[config.mk]
export PLATFORM = ihp-sg13g2
export DESIGN_NAME = ds_inst_queue
export DESIGN_NICKNAME = d
export VERILOG_FILES = /design/src/rtl/ds_inst_queue_pkg.sv /design/src/rtl/ds_inst_queue.sv
export SDC_FILE = /design/constraint.sdc
export NUM_CORES = 1
export LEC_CHECK = 0
export BUFFER_PORTS_ARGS = -buffer_cell sg13g2_buf_2
export CAP_MARGIN = 20
export CORE_MARGIN = 22
export CORE_UTILIZATION = 61
export CTS_CLUSTER_SIZE = 5
export DETAILED_ROUTE_END_ITERATION = 10
export HOLD_SLACK_MARGIN = 0.15
export PLACE_DENSITY_LB_ADDON = 0.3
export SETUP_SLACK_MARGIN = 0.05
export SYNTH_ARGS = -nofsm -noshare
export SYNTH_HDL_FRONTEND = slang
export SYNTH_SLANG_ARGS = --single-unit
[constraint.sdc]
create_clock -name clk -period 2 [get_ports clk]
set_input_delay 0.3 -clock clk [delete_from_list [all_inputs] [get_ports clk]]
set_output_delay 0.3 -clock clk [all_outputs]
set_load 0.02 [all_outputs]
[src/rtl/ds_inst_queue_pkg.sv]
// Shared types for the IF->ID instruction queue.
package ds_inst_queue_pkg;

  typedef logic [31:0] virt_t;
  typedef logic [31:0] uint32_t;

  // One fetched instruction as held in the queue.
  typedef struct packed {
    virt_t      pc;
    uint32_t    inst;
    logic       ex;
    logic [4:0] exccode;
  } inst_q_entry_t;

  // WAIT_DS: a taken branch left the queue empty, so the next fetched
  // instruction is its delay slot and must be kept alone.
  typedef enum logic {
    IQ_NORMAL  = 1'b0,
    IQ_WAIT_DS = 1'b1
  } iq_state_t;

endpackage

[src/rtl/ds_inst_queue.sv]
// Instruction queue between fetch and decode: multi-lane push, single pop,
// delay-slot tagging, wrong-path squash on taken branch, full flush.
module ds_inst_queue
  import ds_inst_queue_pkg::*;
#(
  parameter  int DEPTH   = 8,
  parameter  int FETCH_W = 2,
  localparam int CNT_W   = $clog2(DEPTH) + 1
) (
  input  logic                       clk,
  input  logic                       resetn,
  input  logic                       in_valid,
  input  logic [$clog2(FETCH_W):0]   in_count,
  input  logic [FETCH_W*32-1:0]      in_pc,
  input  logic [FETCH_W*32-1:0]      in_inst,
  input  logic [FETCH_W-1:0]         in_ex,
  input  logic [FETCH_W*5-1:0]       in_exccode,
  output logic                       in_ready,
  output logic                       out_valid,
  output logic [31:0]                out_pc,
  output logic [31:0]                out_inst,
  output logic                       out_ex,
  output logic [4:0]                 out_exccode,
  output logic                       out_bd,
  input  logic                       out_ready,
  input  logic                       dec_is_br,
  input  logic                       dec_br_taken,
  input  logic                       flush,
  output logic [CNT_W-1:0]           occupancy
);

  localparam int PTR_W = $clog2(DEPTH);
  localparam int IC_W  = $clog2(FETCH_W) + 1;

  inst_q_entry_t    mem [DEPTH];

  iq_state_t        state, state_n;
  logic [PTR_W-1:0] head, head_n;
  logic [PTR_W-1:0] tail, tail_n;
  logic [CNT_W-1:0] occ_n;
  logic             bd_pending, bd_n;
  logic [IC_W-1:0]  wr_count;

  logic             push, pop, taken;
  inst_q_entry_t    head_e;

  inst_q_entry_t    lane_data [FETCH_W];
  logic [PTR_W-1:0] lane_idx  [FETCH_W];
  logic             lane_we   [FETCH_W];

  // in_ready is deliberately independent of in_count and of a same-cycle pop.
  assign in_ready  = (occupancy <= CNT_W'(DEPTH - FETCH_W));
  assign out_valid = (occupancy != '0);
  assign push      = in_valid & in_ready;
  assign pop       = out_valid & out_ready;
  assign taken     = pop & dec_is_br & dec_br_taken;

  assign head_e      = mem[head];
  assign out_pc      = head_e.pc;
  assign out_inst    = head_e.inst;
  assign out_ex      = head_e.ex;
  assign out_exccode = head_e.exccode;
  assign out_bd      = bd_pending & out_valid;

  // Lane l lands at tail+l when it is among the lanes actually kept.
  for (genvar l = 0; l < FETCH_W; l++) begin : g_lane
    assign lane_we[l]           = (wr_count > IC_W'(l));
    assign lane_idx[l]          = tail + PTR_W'(l);
    assign lane_data[l].pc      = in_pc[32*l +: 32];
    assign lane_data[l].inst    = in_inst[32*l +: 32];
    assign lane_data[l].ex      = in_ex[l];
    assign lane_data[l].exccode = in_exccode[5*l +: 5];
  end

  // Next-state: flush beats everything; a taken branch keeps only its delay slot.
  always_comb begin
    state_n  = state;
    head_n   = head;
    tail_n   = tail;
    occ_n    = occupancy;
    bd_n     = bd_pending;
    wr_count = '0;
    if (flush) begin
      state_n = IQ_NORMAL;
      head_n  = tail;
      occ_n   = '0;
      bd_n    = 1'b0;
    end else begin
      if (pop) begin
        head_n = head + PTR_W'(1);
        // A branch sitting in a delay slot re-arms the tag for its own slot.
        bd_n   = dec_is_br;
      end
      if (taken) begin
        if (occupancy > CNT_W'(1)) begin
          // Delay slot is already queued: drop everything behind it.
          occ_n  = CNT_W'(1);
          tail_n = head + PTR_W'(2);
        end else if (push) begin
          wr_count = IC_W'(1);
          tail_n   = tail + PTR_W'(1);
          occ_n    = CNT_W'(1);
        end else begin
          state_n = IQ_WAIT_DS;
          occ_n   = '0;
        end
      end else if (push) begin
        if (state == IQ_WAIT_DS) begin
          wr_count = IC_W'(1);
          state_n  = IQ_NORMAL;
        end else begin
          wr_count = in_count;
        end
        tail_n = tail + PTR_W'(wr_count);
        occ_n  = occupancy + CNT_W'(wr_count) - CNT_W'(pop);
      end else begin
        occ_n = occupancy - CNT_W'(pop);
      end
    end
  end

  // Control registers; synchronous active-low reset.
  always_ff @(posedge clk) begin
    if (!resetn) begin
      state      <= IQ_NORMAL;
      head       <= '0;
      tail       <= '0;
      occupancy  <= '0;
      bd_pending <= 1'b0;
    end else begin
      state      <= state_n;
      head       <= head_n;
      tail       <= tail_n;
      occupancy  <= occ_n;
      bd_pending <= bd_n;
    end
  end

  // Entry storage; contents need no reset since occupancy gates visibility.
  always_ff @(posedge clk) begin
    for (int l = 0; l < FETCH_W; l++) begin
      if (lane_we[l]) mem[lane_idx[l]] <= lane_data[l];
    end
  end

  // A valid fetch beat must carry between 1 and FETCH_W lanes.
  assert property (@(posedge clk) disable iff (!resetn)
    in_valid |-> (in_count != '0 && in_count <= IC_W'(FETCH_W)));

endmodule

# Word level (Yosys, flattened, before mapping)
# Memories as Yosys holds them, arrays and structs flattened. A register that Yosys moved wholly into a read port is not among the register bits.
# Index checks and enable logic that the tools add are counted.
totals:
  reg_bits: 12
  ramBits: 560
  n_memories: 1
  word_cells: 62
  output_inout_bits: 77
  in_bits: 149
classes:
  bitwise_logic: 7
  muxes: 29
  n_addsub: 7
  eq_ne: 2
  n_lt_le_gt_ge: 4
  reduce_logical: 7
memory_table:
  columns: ["name", "words", "width", "read_ports", "rd_ports_with_merged_regs", "wr", "line", "text"]
  rows:
  - ["mem", 8, 70, 1, 1, 2, "ds_inst_queue.sv:35", "inst_q_entry_t mem [DEPTH];"]
op_table:
  columns: ["cell", "n"]
  rows:
  - ["$mux W3", 8]
  - ["$mux W2", 7]
  - ["$mux W1", 12]
  - ["$mux W4", 2]
  - ["$sub A4 B1 Y4", 2]
  - ["$add A3 B1 Y3 const B", 2]
  - ["$reduce_and A3 Y1", 2]
  - ["$reduce_bool A2 Y1", 3]
  - ["$and A1 B1 Y1", 5]
  - ["$add A4 B2 Y4", 1]
  - ["$gt A2 B1 Y1 const B", 2]
  - ["$gt A4 B1 Y1 const B", 1]
  - ["$le A4 B3 Y1 const B", 1]
  - ["$ne A2 B2 Y1 const B", 2]
  - ["$reduce_bool A4 Y1", 1]
  - ["$add A3 B2 Y3", 1]
  - ["$add A3 B2 Y3 const B", 1]
  - ["$not A1 Y1", 2]
  - ["$reduce_or A2 Y1", 1]

# Logic depth before layout (Yosys ltp)
# Gate-level depths: netlist (run 1).
depth:
  ltp_word: 12
  depth_mapped: 12
  ltp_nobuf: 5

# Least setup slack after synthesis (run 1)
# Ideal clock, no wire load.
synth_timing:
  path_kind: "register -> register"
  startpoint: "register occupancy[2]"
  endpoint: "memory mem[2][0] (netlist name)"
  t_required_ps: 1882
  setup_ps: 118
  stages_incl_launch_ff: 13
  t_arrival_ps: 1588
  path_slack_ps: 294
  cell_sequence: "dfrbpq_1 buf_8 or4_1 buf_8 a221oi_1 buf_2 buf_8 and3_2 buf_8 a221oi_1 buf_8 buf_16 mux2_1"
synth_rtl:
  columns: ["item", "line", "text"]
  rows:
  - ["start, declared", "ds_inst_queue.sv:29", "output logic [CNT_W-1:0] occupancy"]
  - ["start signal, assigned", "ds_inst_queue.sv:134", "occupancy <= occ_n;"]
  - ["end, declared", "ds_inst_queue.sv:35", null]

==> results of run 1 <==
-- final cells by class --
cell class / count / share of cell area
clock buffer: 177 / 0.1071
multi-input combinational: 1480 / 0.3789
timing repair buffer: 550 / 0.08214
sequential: 575 / 0.3757
tie: 575 / 0.05565
inverter: 7 / 0.0005081
-- per-stage QoR --
step / setup slack (ns) / area, µm² / power [µW]
CTS: 0.05404 / 74700 / 41860
global placement: 0.007407 / 66490 / 24090
detailed placement: -0.2087 / 66500 / 24290
global route: 0.02776 / 74990 / 42920
floorplan: 0.2937 / 64970 / 22900
finish: 0.1141 / 74990 / 41900
-- registers in the layout (all words and copies together), names as in the netlist, named ones only --
| name | count |
|---|---|
| mem | 560 |
| occupancy | 4 |
| head | 3 |
| tail | 3 |
| bd_pending | 1 |
| state | 1 |
-- cell usage after synthesis --
| library cell | number | area, µm² |
|---|---|---|
| sg13g2_a21o_1 | 3 | 38.10 |
| sg13g2_a21oi_1 | 12 | 108.9 |
| sg13g2_a221oi_1 | 8 | 116.1 |
| sg13g2_a22oi_1 | 3 | 32.55 |
| sg13g2_and2_1 | 10 | 90.72 |
| sg13g2_and3_1 | 5 | 63.50 |
| sg13g2_and3_2 | 1 | 12.70 |
| sg13g2_and4_1 | 1 | 14.52 |
| sg13g2_buf_1 | 197 | 1430 |
| sg13g2_buf_16 | 14 | 635.0 |
| sg13g2_buf_2 | 53 | 480.8 |
| sg13g2_buf_4 | 20 | 290.3 |
| sg13g2_buf_8 | 57 | 1344 |
| sg13g2_dfrbpq_1 | 575 | 28170 |
| sg13g2_inv_1 | 7 | 38.10 |
| sg13g2_mux2_1 | 1192 | 21630 |
| sg13g2_mux4_1 | 140 | 5334 |
| sg13g2_nand2_1 | 16 | 116.1 |
| sg13g2_nand2b_1 | 7 | 63.50 |
| sg13g2_nand3_1 | 9 | 81.65 |
| sg13g2_nand4_1 | 2 | 21.77 |
| sg13g2_nor2_1 | 18 | 130.6 |
| sg13g2_nor2b_1 | 4 | 36.29 |
| sg13g2_nor3_1 | 14 | 127.0 |
| sg13g2_nor3_2 | 1 | 16.33 |
| sg13g2_nor4_1 | 1 | 10.89 |
| sg13g2_nor4_2 | 1 | 21.77 |
| sg13g2_o21ai_1 | 19 | 172.4 |
| sg13g2_or2_1 | 2 | 18.14 |
| sg13g2_or3_1 | 1 | 12.70 |
| sg13g2_or4_1 | 1 | 14.52 |
| sg13g2_tiehi | 1 | 7.258 |
| sg13g2_xnor2_1 | 5 | 72.58 |
| sg13g2_xor2_1 | 4 | 58.06 |
-- per-layer routing --
metal / vias to the layer above / global-route usage
Metal2: 10104 / 0.2931
Metal4: 13 / 0.0008869
Metal1: 10744 / -
Metal3: 397 / 0.2135
Metal5: - / 0
-- tightest hold or removal path, cell delays in order --
cell,delay [ns]
sg13g2_buf_2,0.10
sg13g2_mux2_1,0.11
sg13g2_mux2_1,0.08
-- path summary, 6_finish.rpt --
path | cells after the start | end | slack [ns] | from
setup reg to reg | 10 | mem[5][55] | 0.14 | occupancy[2]
hold / removal | 3 | mem[1][60] | 0.26 | in_pc[22]
hold reg to reg | 2 | bd_pending | 0.30 | bd_pending
setup / recovery | 11 | mem[5][66] | 0.11 | dec_is_br
-- power by group through the flow --
stage | clock network (µW) | logic (µW) | registers [µW]
final | 17600 | 4740 | 19600
after global routing | 18100 | 5070 | 19800
after CTS | 17600 | 4700 | 19600
after detailed placement | 0 | 4610 | 19700
after global placement | 0 | 4500 | 19600
after floorplan | 0 | 3640 | 19300
-- cells by family after synthesis --
kind of cell              count (synthesis)
AOI/OAI and AO/OA                        45
xor gates and xnor gates                  9
and+or+nand+nor                          94
buffers and inverters                   348
muxes                                  1332
other                                     1
DFF                                     575
-- repair_timing --
| item | CTS | global route |
|---|---|---|
| gates cloned | 0 | 0 |
| setup buffers | 2 | 8 |
| endpoints found under the setup margin | 124 | 463 |
| pin swaps | 0 | 8 |
| hold buffers | 2 | 0 |
| hold endpoints to repair | 9 | 0 |
| gates resized for setup | 25 | 37 |
==> reports/metrics.sh, run 1 <==
CLOCK_SLEW_SEEN_BY_THE_REGISTERS_OF_THE_WORST_SETUP_AND_HOLD_PATHS_NS=0.02
INTPOWER_uW=34370
SETUP_REPAIR_AFTER_GLOBAL_ROUTING_MISSED_ITS_MARGIN='true'
TRITONCTS='done'
POSTSYNTHREGISTERBITS=575
TOP_LEVEL_PORTS=226
DIE_W_UM=359.7
IR_WORST_VDD_mV=7.730
CRITICAL_PATH_CELL_BY_CELL='dlygate4sd3_1, buf_2, and3_1, a221oi_1, buf_4, buf_2, nand2_1, buf_4, buf_1, mux2_1, mux2_1'
VIOLATED_CHECKS='max-fanout violations'
DIODES=0
WL_METAL3_UM=58730
SWITCHINGPOWER_uW=7521
POWER.CLOCK.FRACTION=0.419
LAYOUT.CELLS.MOST_COMMON='sg13g2_mux2_1'
POWER.STATIC_LEAKAGE_uW=2.225
CP_TOP_DELAY_FAMILY='buffers and inverters'
TOTALNEGATIVESETUPSLACK_NS=0
SEQCELLAREA_UM2=28180
SYN_INST=2404
INSERTION_DELAY_TO_THE_LATER_SINK_OF_THE_WORST_SKEW_PAIR_NS=0.40
TIMING.CRITICAL_PATH.SLOWEST_CELL_DELAY_NS=0.35
POWER_FRAC_SEQ=0.468
FINAL_CELL_MIX='1192 x sg13g2_mux2_1, 575 x sg13g2_tiehi, 570 x sg13g2_dfrbpq_1'
AREAGROWTHSYNTHTOFINISH_PCT=23.33
TIMING.FINAL.MAX_SLEW_VIOLATIONS=0
SYNTHSIMPLEGATEAREAFRAC=0.01402
WHS_NS=0.2588
TOTAL_COUNT_OF_HOLD_CHECK_FAILURES_IN_THE_FINAL_REPORT=0
MAX_SLEW.WORST_PIN.SLEW_NS=0.3440
IO_BUFFER_COUNT=225
CTS_BUFFERS=164
DOMINANT_COMBINATIONAL_CELL_FAMILY_BY_AREA_AFTER_SYNTHESIS='multiplexers'
SYNTH.AREA.MUX_SHARE=0.4434
OVERALL_DIE_HEIGHT_UM=359.7
POWER_DENSITY_OVER_CELL_AREA_nW_PER_UM2=558.7
INITIAL_UTILIZATION=0.6146
CP-END-KIND='register'
CRIT_PATH_LAUNCH_TYPE='primary input'
GRT_PASS1_WL_UM=186600
NUMCLOCKSINKS=575
TIMING.FINAL.CRIT_PERIOD_NS=1.886
MAX_SLEW_MARGIN=0.8628
CRITPATHBUFINV=6
DR.FIRST_ITER.DRC_COUNT=1100
ARRIVAL_NS=2.16
NETSWITCHINGFRACTION=0.1795
SKEW_NS=0.006665
NUMBER_OF_H_TREE_BRANCHING_LEVELS=5
CAP_VIOLATIONS=0
COMPOUND_GATE_PORTION_OF_THE_SYNTHESIZED_AREA=0.007696
SYNTHESIS.AREA_PER_INSTANCE_UM2=25.29
FIN_UTIL=0.7580
FANOUT_VIOLATIONS=1
DP.FINAL_HPWL_UM=91600
STATUS='complete, but fails checks'
AVGROUTEDWIREPERCELL_UM=37.33
SETUP_VIOL=0
CPMAXSTAGEDELAYCELL='sg13g2_dlygate4sd3_1'
COMBPWRFRAC=0.113
WORST_EP_REQUIRED_TIME_NS=2.28
CRITICALPATHCATEGORY='primary input to register'
DRT_DRC=0
PORTION_OF_THE_CLOCK_CYCLE_CONSUMED_BY_THE_WORST_PATH_IN_THE_FINAL_LAYOUT=0.9429
MULTIINPUTGATEAREA_UM2=28420
ANTENNA_FOUND_INITIAL=0
YOSYSSEQAREASHARE=0.4632
GRTUSAGETOTAL=0.1250
WELL_TAP_COUNT=0
WIRELENGTH_METAL2_UM=64480
FILLERS=3583
FINAL_NETS=3502
FMAX_MHz=530.3
SYN_AREA_UM2=60810
SYNTHESIS.YOSYS.WARNINGS=1
FINISH.CELL_COUNT_WITHOUT_FILLERS=3364
SYNTH_CELL_TYPE_COUNT=34
FINALWIRELENGTH_UM=125600
HOLD_PATH.CLASS='primary input to register'
CTS_MAX_PATH_BUFFERS=4
DRIVE_ABOVE_1_SHARE=0.1804
COREAREA_UM2=98940
DR.PASS1.ITERS=5
METAL4ROUTEDLENGTH_UM=2299
WORSTPATHMAXFANOUT=8
VIA_PER_INST=6.319
ROW_COUNT=83
VIA_COUNT_OF_THE_FIRST_GLOBAL_ROUTING_PASS=23530
DR_TOTAL_VIAS=21258
GP_CONGESTION=0.5314
CTSROOTBUFFERMASTER='sg13g2_buf_16'
MAXIMUM_NUMBER_OF_PINS_ON_ONE_NET_BEFORE_GLOBAL_ROUTE_REPAIR=17
TOP_SIGNAL_LAYER_USED='Metal5'
AREA_SHARE_OF_XOR_XNOR_CELLS_IN_THE_SYNTHESIZED_DESIGN=0.002148
PLACE_INST=3175
DESIGN.DIE.AREA_UM2=129400
GRT_OVERFLOW_TOTAL=0
DRT_ANTENNA_NET_COUNT=0
No activity file was read; power rests on OpenSTA's default activity.
==> inputs of run 2 (changes only) <==
- CORE_UTILIZATION: 61 -> 55
- SLEW_MARGIN: unset -> 30
- clock period: 2 -> 1.7 ns (I/O delays scaled with it)
==> reports/metrics.sh, run 2 (synthesis gave the netlist of run 1 again) <==
PORTION_OF_THE_CLOCK_CYCLE_CONSUMED_BY_THE_WORST_PATH_IN_THE_FINAL_LAYOUT=1.049
WELL_TAP_COUNT=0  # unchanged
INTPOWER_uW=41150  # +20%
CRITPATHBUFINV=7  # +1
COREAREA_UM2=109200  # +10%
NUMBER_OF_H_TREE_BRANCHING_LEVELS=5  # unchanged
IO_BUFFER_COUNT=225  # unchanged
TIMING.FINAL.MAX_SLEW_VIOLATIONS=0  # unchanged
SWITCHINGPOWER_uW=9152  # +22%
POSTLAYOUTCELLAREA_UM2=83550  # +11%
GP_CONGESTION=0.5575  # +4.9%
STATUS='complete, but fails checks'
GRT_USE_METAL2=0.2860  # -0.007132
DR_TOTAL_VIAS=22549  # +6.1%
POWER.CLOCK.FRACTION=0.413  # -0.006
DP.FINAL_HPWL_UM=92260  # +0.72%
DIODES=0  # unchanged
CTS_MAX_PATH_BUFFERS=4  # unchanged
ARRIVAL_NS=2.06  # -0.10 ns
POWER.STATIC_LEAKAGE_uW=2.602  # +17%
SETUP_REPAIR_AFTER_GLOBAL_ROUTING_MISSED_ITS_MARGIN='true'
MAX_SLEW.WORST_PIN.SLEW_NS=0.2705  # -0.07342 ns
CRIT_PATH_LAUNCH_TYPE='register'
OVERALL_DIE_HEIGHT_UM=376.5  # +4.7%
CRITICAL_PATH_CELL_BY_CELL='or4_1, buf_1, buf_2, and2_2, o21ai_1, buf_2, buf_1, a221oi_1, buf_1, buf_4, buf_4, mux2_1'
DRT_DRC=0  # unchanged
TOP_LEVEL_PORTS=226  # unchanged
DETAILED_PLACE.AREA_UM2=68050  # +2.3%
HOLD_PATH.CLASS='primary input to register'
INITIAL_UTILIZATION=0.5567  # -0.05791
DIE_W_UM=376.5  # +4.7%
DR.FIRST_ITER.DRC_COUNT=978  # -11%
DRIVE_ABOVE_1_SHARE=0.2206  # +0.04011
SETUP_VIOL=234  # +234
WORSTPATHMAXFANOUT=8  # unchanged
ANTENNA_FOUND_INITIAL=0  # unchanged
AVGROUTEDWIREPERCELL_UM=38.39  # +2.8%
TRITONCTS='done'
GRTUSAGETOTAL=0.1151  # -0.009969
LAYOUT.CELLS.MOST_COMMON='sg13g2_mux2_1'
CRITICALPATHCATEGORY='register to register'
POWER_FRAC_SEQ=0.459  # -0.009
DRT_ANTENNA_NET_COUNT=0  # unchanged
REPORT.POWER.TOTAL_uW=50310  # +20%
MOST_USED_LAYER_GLOBAL_ROUTE='Metal2'
SKEW_NS=0.008271  # +0.001606 ns
GR-USAGE-METAL4=0.001811  # +0.0009242
CP-END-KIND='register'
ROW_COUNT=87  # +4.8%
TIMING.CRITICAL_PATH.SLOWEST_CELL_DELAY_NS=0.25  # -0.10 ns
NETSWITCHINGFRACTION=0.1819  # +0.002423
DESIGN.DIE.AREA_UM2=141800  # +9.5%
FINAL_NETS=3663  # +4.6%
IR_WORST_VDD_mV=11.92  # +54%
INSERTION_DELAY_TO_THE_LATER_SINK_OF_THE_WORST_SKEW_PAIR_NS=0.40  # about the same
METAL3_USAGE=0.1827  # -0.03078
GRT_OVERFLOW_TOTAL=0  # unchanged
TIMING.FINAL.CRIT_PERIOD_NS=1.784
CPMAXSTAGEDELAYCELL='sg13g2_a221oi_1'
WORST_EP_REQUIRED_TIME_NS=1.98  # -0.30 ns
CAP_VIOLATIONS=0  # unchanged
FMAX_MHz=560.6
TOTAL_COUNT_OF_HOLD_CHECK_FAILURES_IN_THE_FINAL_REPORT=0  # unchanged
DR.PASS1.ITERS=5  # unchanged
FINALWIRELENGTH_UM=135600  # +8.0%
CRITICAL-PATH-TOP-CELL-BY-COUNT='sg13g2_buf_1'
COMBPWRFRAC=0.128  # +0.015
VIOLATED_CHECKS='max-fanout violations, negative setup slack'
POWER_DENSITY_OVER_CELL_AREA_nW_PER_UM2=602.1  # +7.8%
NUMCLOCKSINKS=575  # unchanged
FINAL_CELL_MIX='1175 x sg13g2_mux2_1, 575 x sg13g2_tiehi, 568 x sg13g2_dfrbpq_1'
MAXIMUM_NUMBER_OF_PINS_ON_ONE_NET_BEFORE_GLOBAL_ROUTE_REPAIR=17  # unchanged
CLOCK_SLEW_SEEN_BY_THE_REGISTERS_OF_THE_WORST_SETUP_AND_HOLD_PATHS_NS=0.02  # about the same
FIN_UTIL=0.7649  # +0.006896
AREAGROWTHSYNTHTOFINISH_PCT=37.40
LARGEST_REGISTER_FF_COUNT=560  # unchanged
MAX_SLEW_MARGIN=0.8921  # +0.02928
VIA_PER_INST=6.384  # +1.0%
CP_TOP_DELAY_FAMILY='buffers and inverters'
GRT_PASS1_WL_UM=189700  # +1.6%
CTSROOTBUFFERMASTER='sg13g2_buf_16'
WHS_NS=0.2149  # -0.04390 ns
CTS_BUFFERS=164  # unchanged
WORST_SLACK_SETUP_FINAL_NS=-0.08390  # -0.1980 ns
VIA_COUNT_OF_THE_FIRST_GLOBAL_ROUTING_PASS=23526  # -0.017%
FANOUT_VIOLATIONS=1  # unchanged
## run 2: changes by cell type in the layout (fill, tap and decap cells not counted)
cell | previous run | this run
sg13g2_dlygate4sd3_1 | 2 | 14
sg13g2_buf_1 | 129 | 137
sg13g2_nand2_1 | 16 | 13
sg13g2_and2_1 | 10 | 8
sg13g2_buf_4 | 50 | 30
sg13g2_buf_16 | 183 | 348
sg13g2_mux2_1 | 1192 | 1175
sg13g2_dfrbpq_2 | 5 | 7
sg13g2_buf_2 | 301 | 233
sg13g2_mux2_2 | 0 | 17
sg13g2_and2_2 | 0 | 2
sg13g2_buf_8 | 62 | 133
sg13g2_dfrbpq_1 | 570 | 568
sg13g2_nand2_2 | 0 | 3
## run 2: per-layer routing
metal	share of wire	wire, µm	vias to the layer above
Metal3	0.42	56990	519
Metal5	0.00013	17	-
Metal1	-	-	11096
Metal4	0.026	3585	2
Metal2	0.55	74990	10932
## run 2: path summary, 6_finish.rpt
kind / from / to / slack [ns] / depth (start not counted)
hold reg to reg: mem[0][68] / mem[0][68] / 0.31 / 1
hold / removal: in_pc[18] / mem[7][56] / 0.21 / 3
setup reg to reg: occupancy[0] / mem[2][0] / -0.08 / 12
setup / recovery: occupancy[0] / mem[2][0] / -0.08 / 12
## run 2: final cells by class
type                       instances  area [µm²]
multi-input combinational       1480       28460
sequential                       575       28180
fill                            3665       25690
timing repair buffer             711       14620
clock buffer                     184        8080
tie                              575        4173
inverter                           7       38.10
## run 2: power groups by stage
| stage | registers, µW | clock network, µW | logic (µW) |
|---|---|---|---|
| 2_1_floorplan | 22700 | 0 | 4290 |
| 3_3_place_gp | 23000 | 0 | 5370 |
| 3_5_place_dp | 23100 | 0 | 5500 |
| 4_1_cts | 23000 | 20800 | 5960 |
| 5_1_grt | 23300 | 21500 | 6820 |
| 6_report | 23100 | 20800 | 6440 |
## run 2: tightest hold or removal path: stages
cell           delay [ns]
sg13g2_buf_2         0.10
sg13g2_mux2_1        0.11
sg13g2_mux2_1        0.09
## run 2: metrics by stage
stage	setup TNS [ns]	worst slack (ns)	cells
detailed placement	-73.30	-0.2617	3186
global placement	-49.70	-0.1802	3185
CTS	-4.176	-0.1192	3417
global route	-45.02	-0.1819	3532
finish	-6.683	-0.08390	3532
floorplan	0	0.03742	2978
## run 2: timing repair
| action | 4_1_cts | 5_1_grt |
|---|---|---|
| setup buffers | 33 | 123 |
| setup endpoints to repair | 541 | 626 |
| hold buffers | 14 | 0 |
| endpoints found under the hold margin | 24 | 0 |
| resized for setup | 183 | 324 |
| pin swaps | 7 | 6 |
==> inputs of run 3 (changes only) <==
--- a/config.mk
+++ b/config.mk
@@ -15,2 +15,3 @@
 export PLACE_DENSITY_LB_ADDON = 0.3
+export RECOVER_POWER = 25
 export SETUP_SLACK_MARGIN = 0.05
--- a/constraint.sdc
+++ b/constraint.sdc
@@ -3,2 +3,2 @@
 set_output_delay 0.255 -clock clk [all_outputs]
-set_load 0.02 [all_outputs]
+set_load 0.05 [all_outputs]
==> reports/metrics.sh, run 3 (synthesis gave the netlist of run 1 again) <==
REPORT.POWER.TOTAL_uW=51230  # +1.8%
WHS_NS=0.2065  # -0.008472 ns
TIMING.FINAL.CRIT_PERIOD_NS=1.848  # +0.06363 ns
WORST_EP_REQUIRED_TIME_NS=1.96  # -0.02 ns
DESIGN.DIE.AREA_UM2=141800  # unchanged
POWER_DENSITY_OVER_CELL_AREA_nW_PER_UM2=611.4  # +1.5%
COREAREA_UM2=109200  # unchanged
GP_CONGESTION=0.5395  # -3.2%
METAL3_USAGE=0.1862  # +0.003443
CPMAXSTAGEDELAYCELL='sg13g2_buf_4'
CRITICAL-PATH-TOP-CELL-BY-COUNT='sg13g2_buf_1'
FINISH.CELL_COUNT_WITHOUT_FILLERS=3514  # -0.51%
MAX_SLEW.WORST_PIN.SLEW_NS=0.2877  # +0.01719 ns
VIA_PER_INST=6.501  # +1.8%
WORST_SLACK_SETUP_FINAL_NS=-0.1475  # -0.06363 ns
DRIVE_ABOVE_1_SHARE=0.2265  # +0.005968
FINAL_CELL_MIX='1168 x sg13g2_mux2_1, 575 x sg13g2_tiehi, 569 x sg13g2_dfrbpq_1'
CTSROOTBUFFERMASTER='sg13g2_buf_16'
TOTAL_COUNT_OF_HOLD_CHECK_FAILURES_IN_THE_FINAL_REPORT=0  # unchanged
TOTALNEGATIVESETUPSLACK_NS=-31.84  # -25.16 ns
ROW_COUNT=87  # unchanged
CRITPATHBUFINV=7  # unchanged
CRITICALPATHCATEGORY='register to register'
DIE_W_UM=376.5  # unchanged
CTS_BUFFERS=164  # unchanged
MAX_SLEW_MARGIN=0.8852  # -0.006857
ARRIVAL_NS=2.11  # +0.05 ns
TIMING.FINAL.MAX_SLEW_VIOLATIONS=0  # unchanged
TRITONCTS='done'
FMAX_MHz=541.3  # -3.4%
DP.FINAL_HPWL_UM=93660  # +1.5%
CRIT_PATH_LAUNCH_TYPE='register'
SETUP_VIOL=556  # +140%
CP_TOP_DELAY_FAMILY='buffers and inverters'
MOST_USED_LAYER_GLOBAL_ROUTE='Metal2'
INITIAL_UTILIZATION=0.5567  # unchanged
AVGROUTEDWIREPERCELL_UM=39.68  # +3.4%
OVERALL_DIE_HEIGHT_UM=376.5  # unchanged
FINAL_NETS=3644  # -0.52%
CTS_MAX_PATH_BUFFERS=4  # unchanged
GRT_PASS1_WL_UM=194900  # +2.8%
GR-USAGE-METAL4=0.004958  # +0.003147
FINALWIRELENGTH_UM=139400  # +2.8%
DR.FIRST_ITER.DRC_COUNT=1435  # +47%
CP-END-KIND='register'
SETUP_REPAIR_AFTER_GLOBAL_ROUTING_MISSED_ITS_MARGIN='true'
IO_BUFFER_COUNT=225  # unchanged
CLOCK_SLEW_SEEN_BY_THE_REGISTERS_OF_THE_WORST_SETUP_AND_HOLD_PATHS_NS=0.02  # about the same
GRTUSAGETOTAL=0.1191  # +0.004017
TOP_LEVEL_PORTS=226  # unchanged
GRT_USE_METAL2=0.2966  # +0.01060
AREAGROWTHSYNTHTOFINISH_PCT=37.81
PORTION_OF_THE_CLOCK_CYCLE_CONSUMED_BY_THE_WORST_PATH_IN_THE_FINAL_LAYOUT=1.087  # +0.03743
TIMING.CRITICAL_PATH.SLOWEST_CELL_DELAY_NS=0.24  # about the same
IR_WORST_VDD_mV=15.97  # +34%
PLACE_INST=3200  # +0.44%
HOLD_PATH.CLASS='primary input to register'
NUMBER_OF_H_TREE_BRANCHING_LEVELS=5  # unchanged
POWER.STATIC_LEAKAGE_uW=2.615  # +0.53%
STATUS='complete, but fails checks'
WORSTPATHMAXFANOUT=8  # unchanged
CRITICAL_PATH_CELL_BY_CELL='buf_8, and2_1, a221oi_1, buf_2, buf_8, buf_1, and3_2, buf_1, a221oi_1, buf_4, buf_1, mux2_1'
FANOUT_VIOLATIONS=1  # unchanged
DIODES=0  # unchanged
VIOLATED_CHECKS='max-fanout violations, negative setup slack'
ANTENNA_FOUND_INITIAL=0  # unchanged
GRT_OVERFLOW_TOTAL=0  # unchanged
DR_TOTAL_VIAS=22846  # +1.3%
LARGEST_REGISTER_FF_COUNT=560  # unchanged
DR.PASS1.ITERS=5  # unchanged
CAP_VIOLATIONS=0  # unchanged
NUMCLOCKSINKS=575  # unchanged
INSERTION_DELAY_TO_THE_LATER_SINK_OF_THE_WORST_SKEW_PAIR_NS=0.42  # +0.02 ns
MAXIMUM_NUMBER_OF_PINS_ON_ONE_NET_BEFORE_GLOBAL_ROUTE_REPAIR=17  # unchanged
SKEW_NS=0.04322  # +0.03495 ns
WORST_CASE_SETUP_SLACK_AFTER_PLACEMENT_NS=-0.2667  # -0.005027 ns
VIA_COUNT_OF_THE_FIRST_GLOBAL_ROUTING_PASS=23828  # +1.3%
DRT_ANTENNA_NET_COUNT=0  # unchanged
LAYOUT.CELLS.MOST_COMMON='sg13g2_mux2_1'
DRT_DRC=0  # unchanged
WELL_TAP_COUNT=0  # unchanged
==> run 3: worst paths after layout <==
kind | startpoint | endpoint | slack, ns | cells past startpoint
worst min-delay path | in_inst[58] | mem[1][32] | 0.21 | 3
worst max-delay path | occupancy[0] | mem[6][63] | -0.15 | 12
worst max register to register | occupancy[0] | mem[6][63] | -0.15 | 12
worst min register to register | mem[7][13] | mem[7][13] | 0.31 | 1
==> run 3: tightest hold or removal path, stage by stage <==
cell and delay [ns]:
sg13g2_buf_2 0.11, sg13g2_mux2_1 0.12, sg13g2_mux2_1 0.08
==> run 3: what timing repair did <==
item                                    4_1_cts  5_1_grt
endpoints found under the setup margin      595      626
hold buffers                                 17        2
setup buffers                                44       71
resized for setup                           362      260
pin swaps                                     9       12
endpoints found under the hold margin        31        2
==> run 3: stage by stage <==
step,area [µm²],utilization
6_report,83800,0.7671
2_1_floorplan,65710,-
3_5_place_dp,67840,0.6211
3_3_place_gp,67830,0.6209
5_1_grt,83800,0.7671
4_1_cts,79870,0.7311
==> run 3: power by group <==
group	switching (µW)	internal [µW]
clock network	5710	15200
registers	1110	22000
logic	2990	4290
total	9810	41400
==> run 3: layout make-up <==
class                      count  area [µm²]
fill                        3556       25440
inverter                       7       38.10
clock buffer                 185        8087
multi-input combinational   1480       28490
timing repair buffer         692       14830
sequential                   575       28180
tie                          575        4173
==> run 3: routing by layer <==
metal / wire length [µm] / share of wire
Metal5: 73 / 0.00052
Metal4: 5570 / 0.040
Metal3: 58450 / 0.42
Metal2: 75340 / 0.54
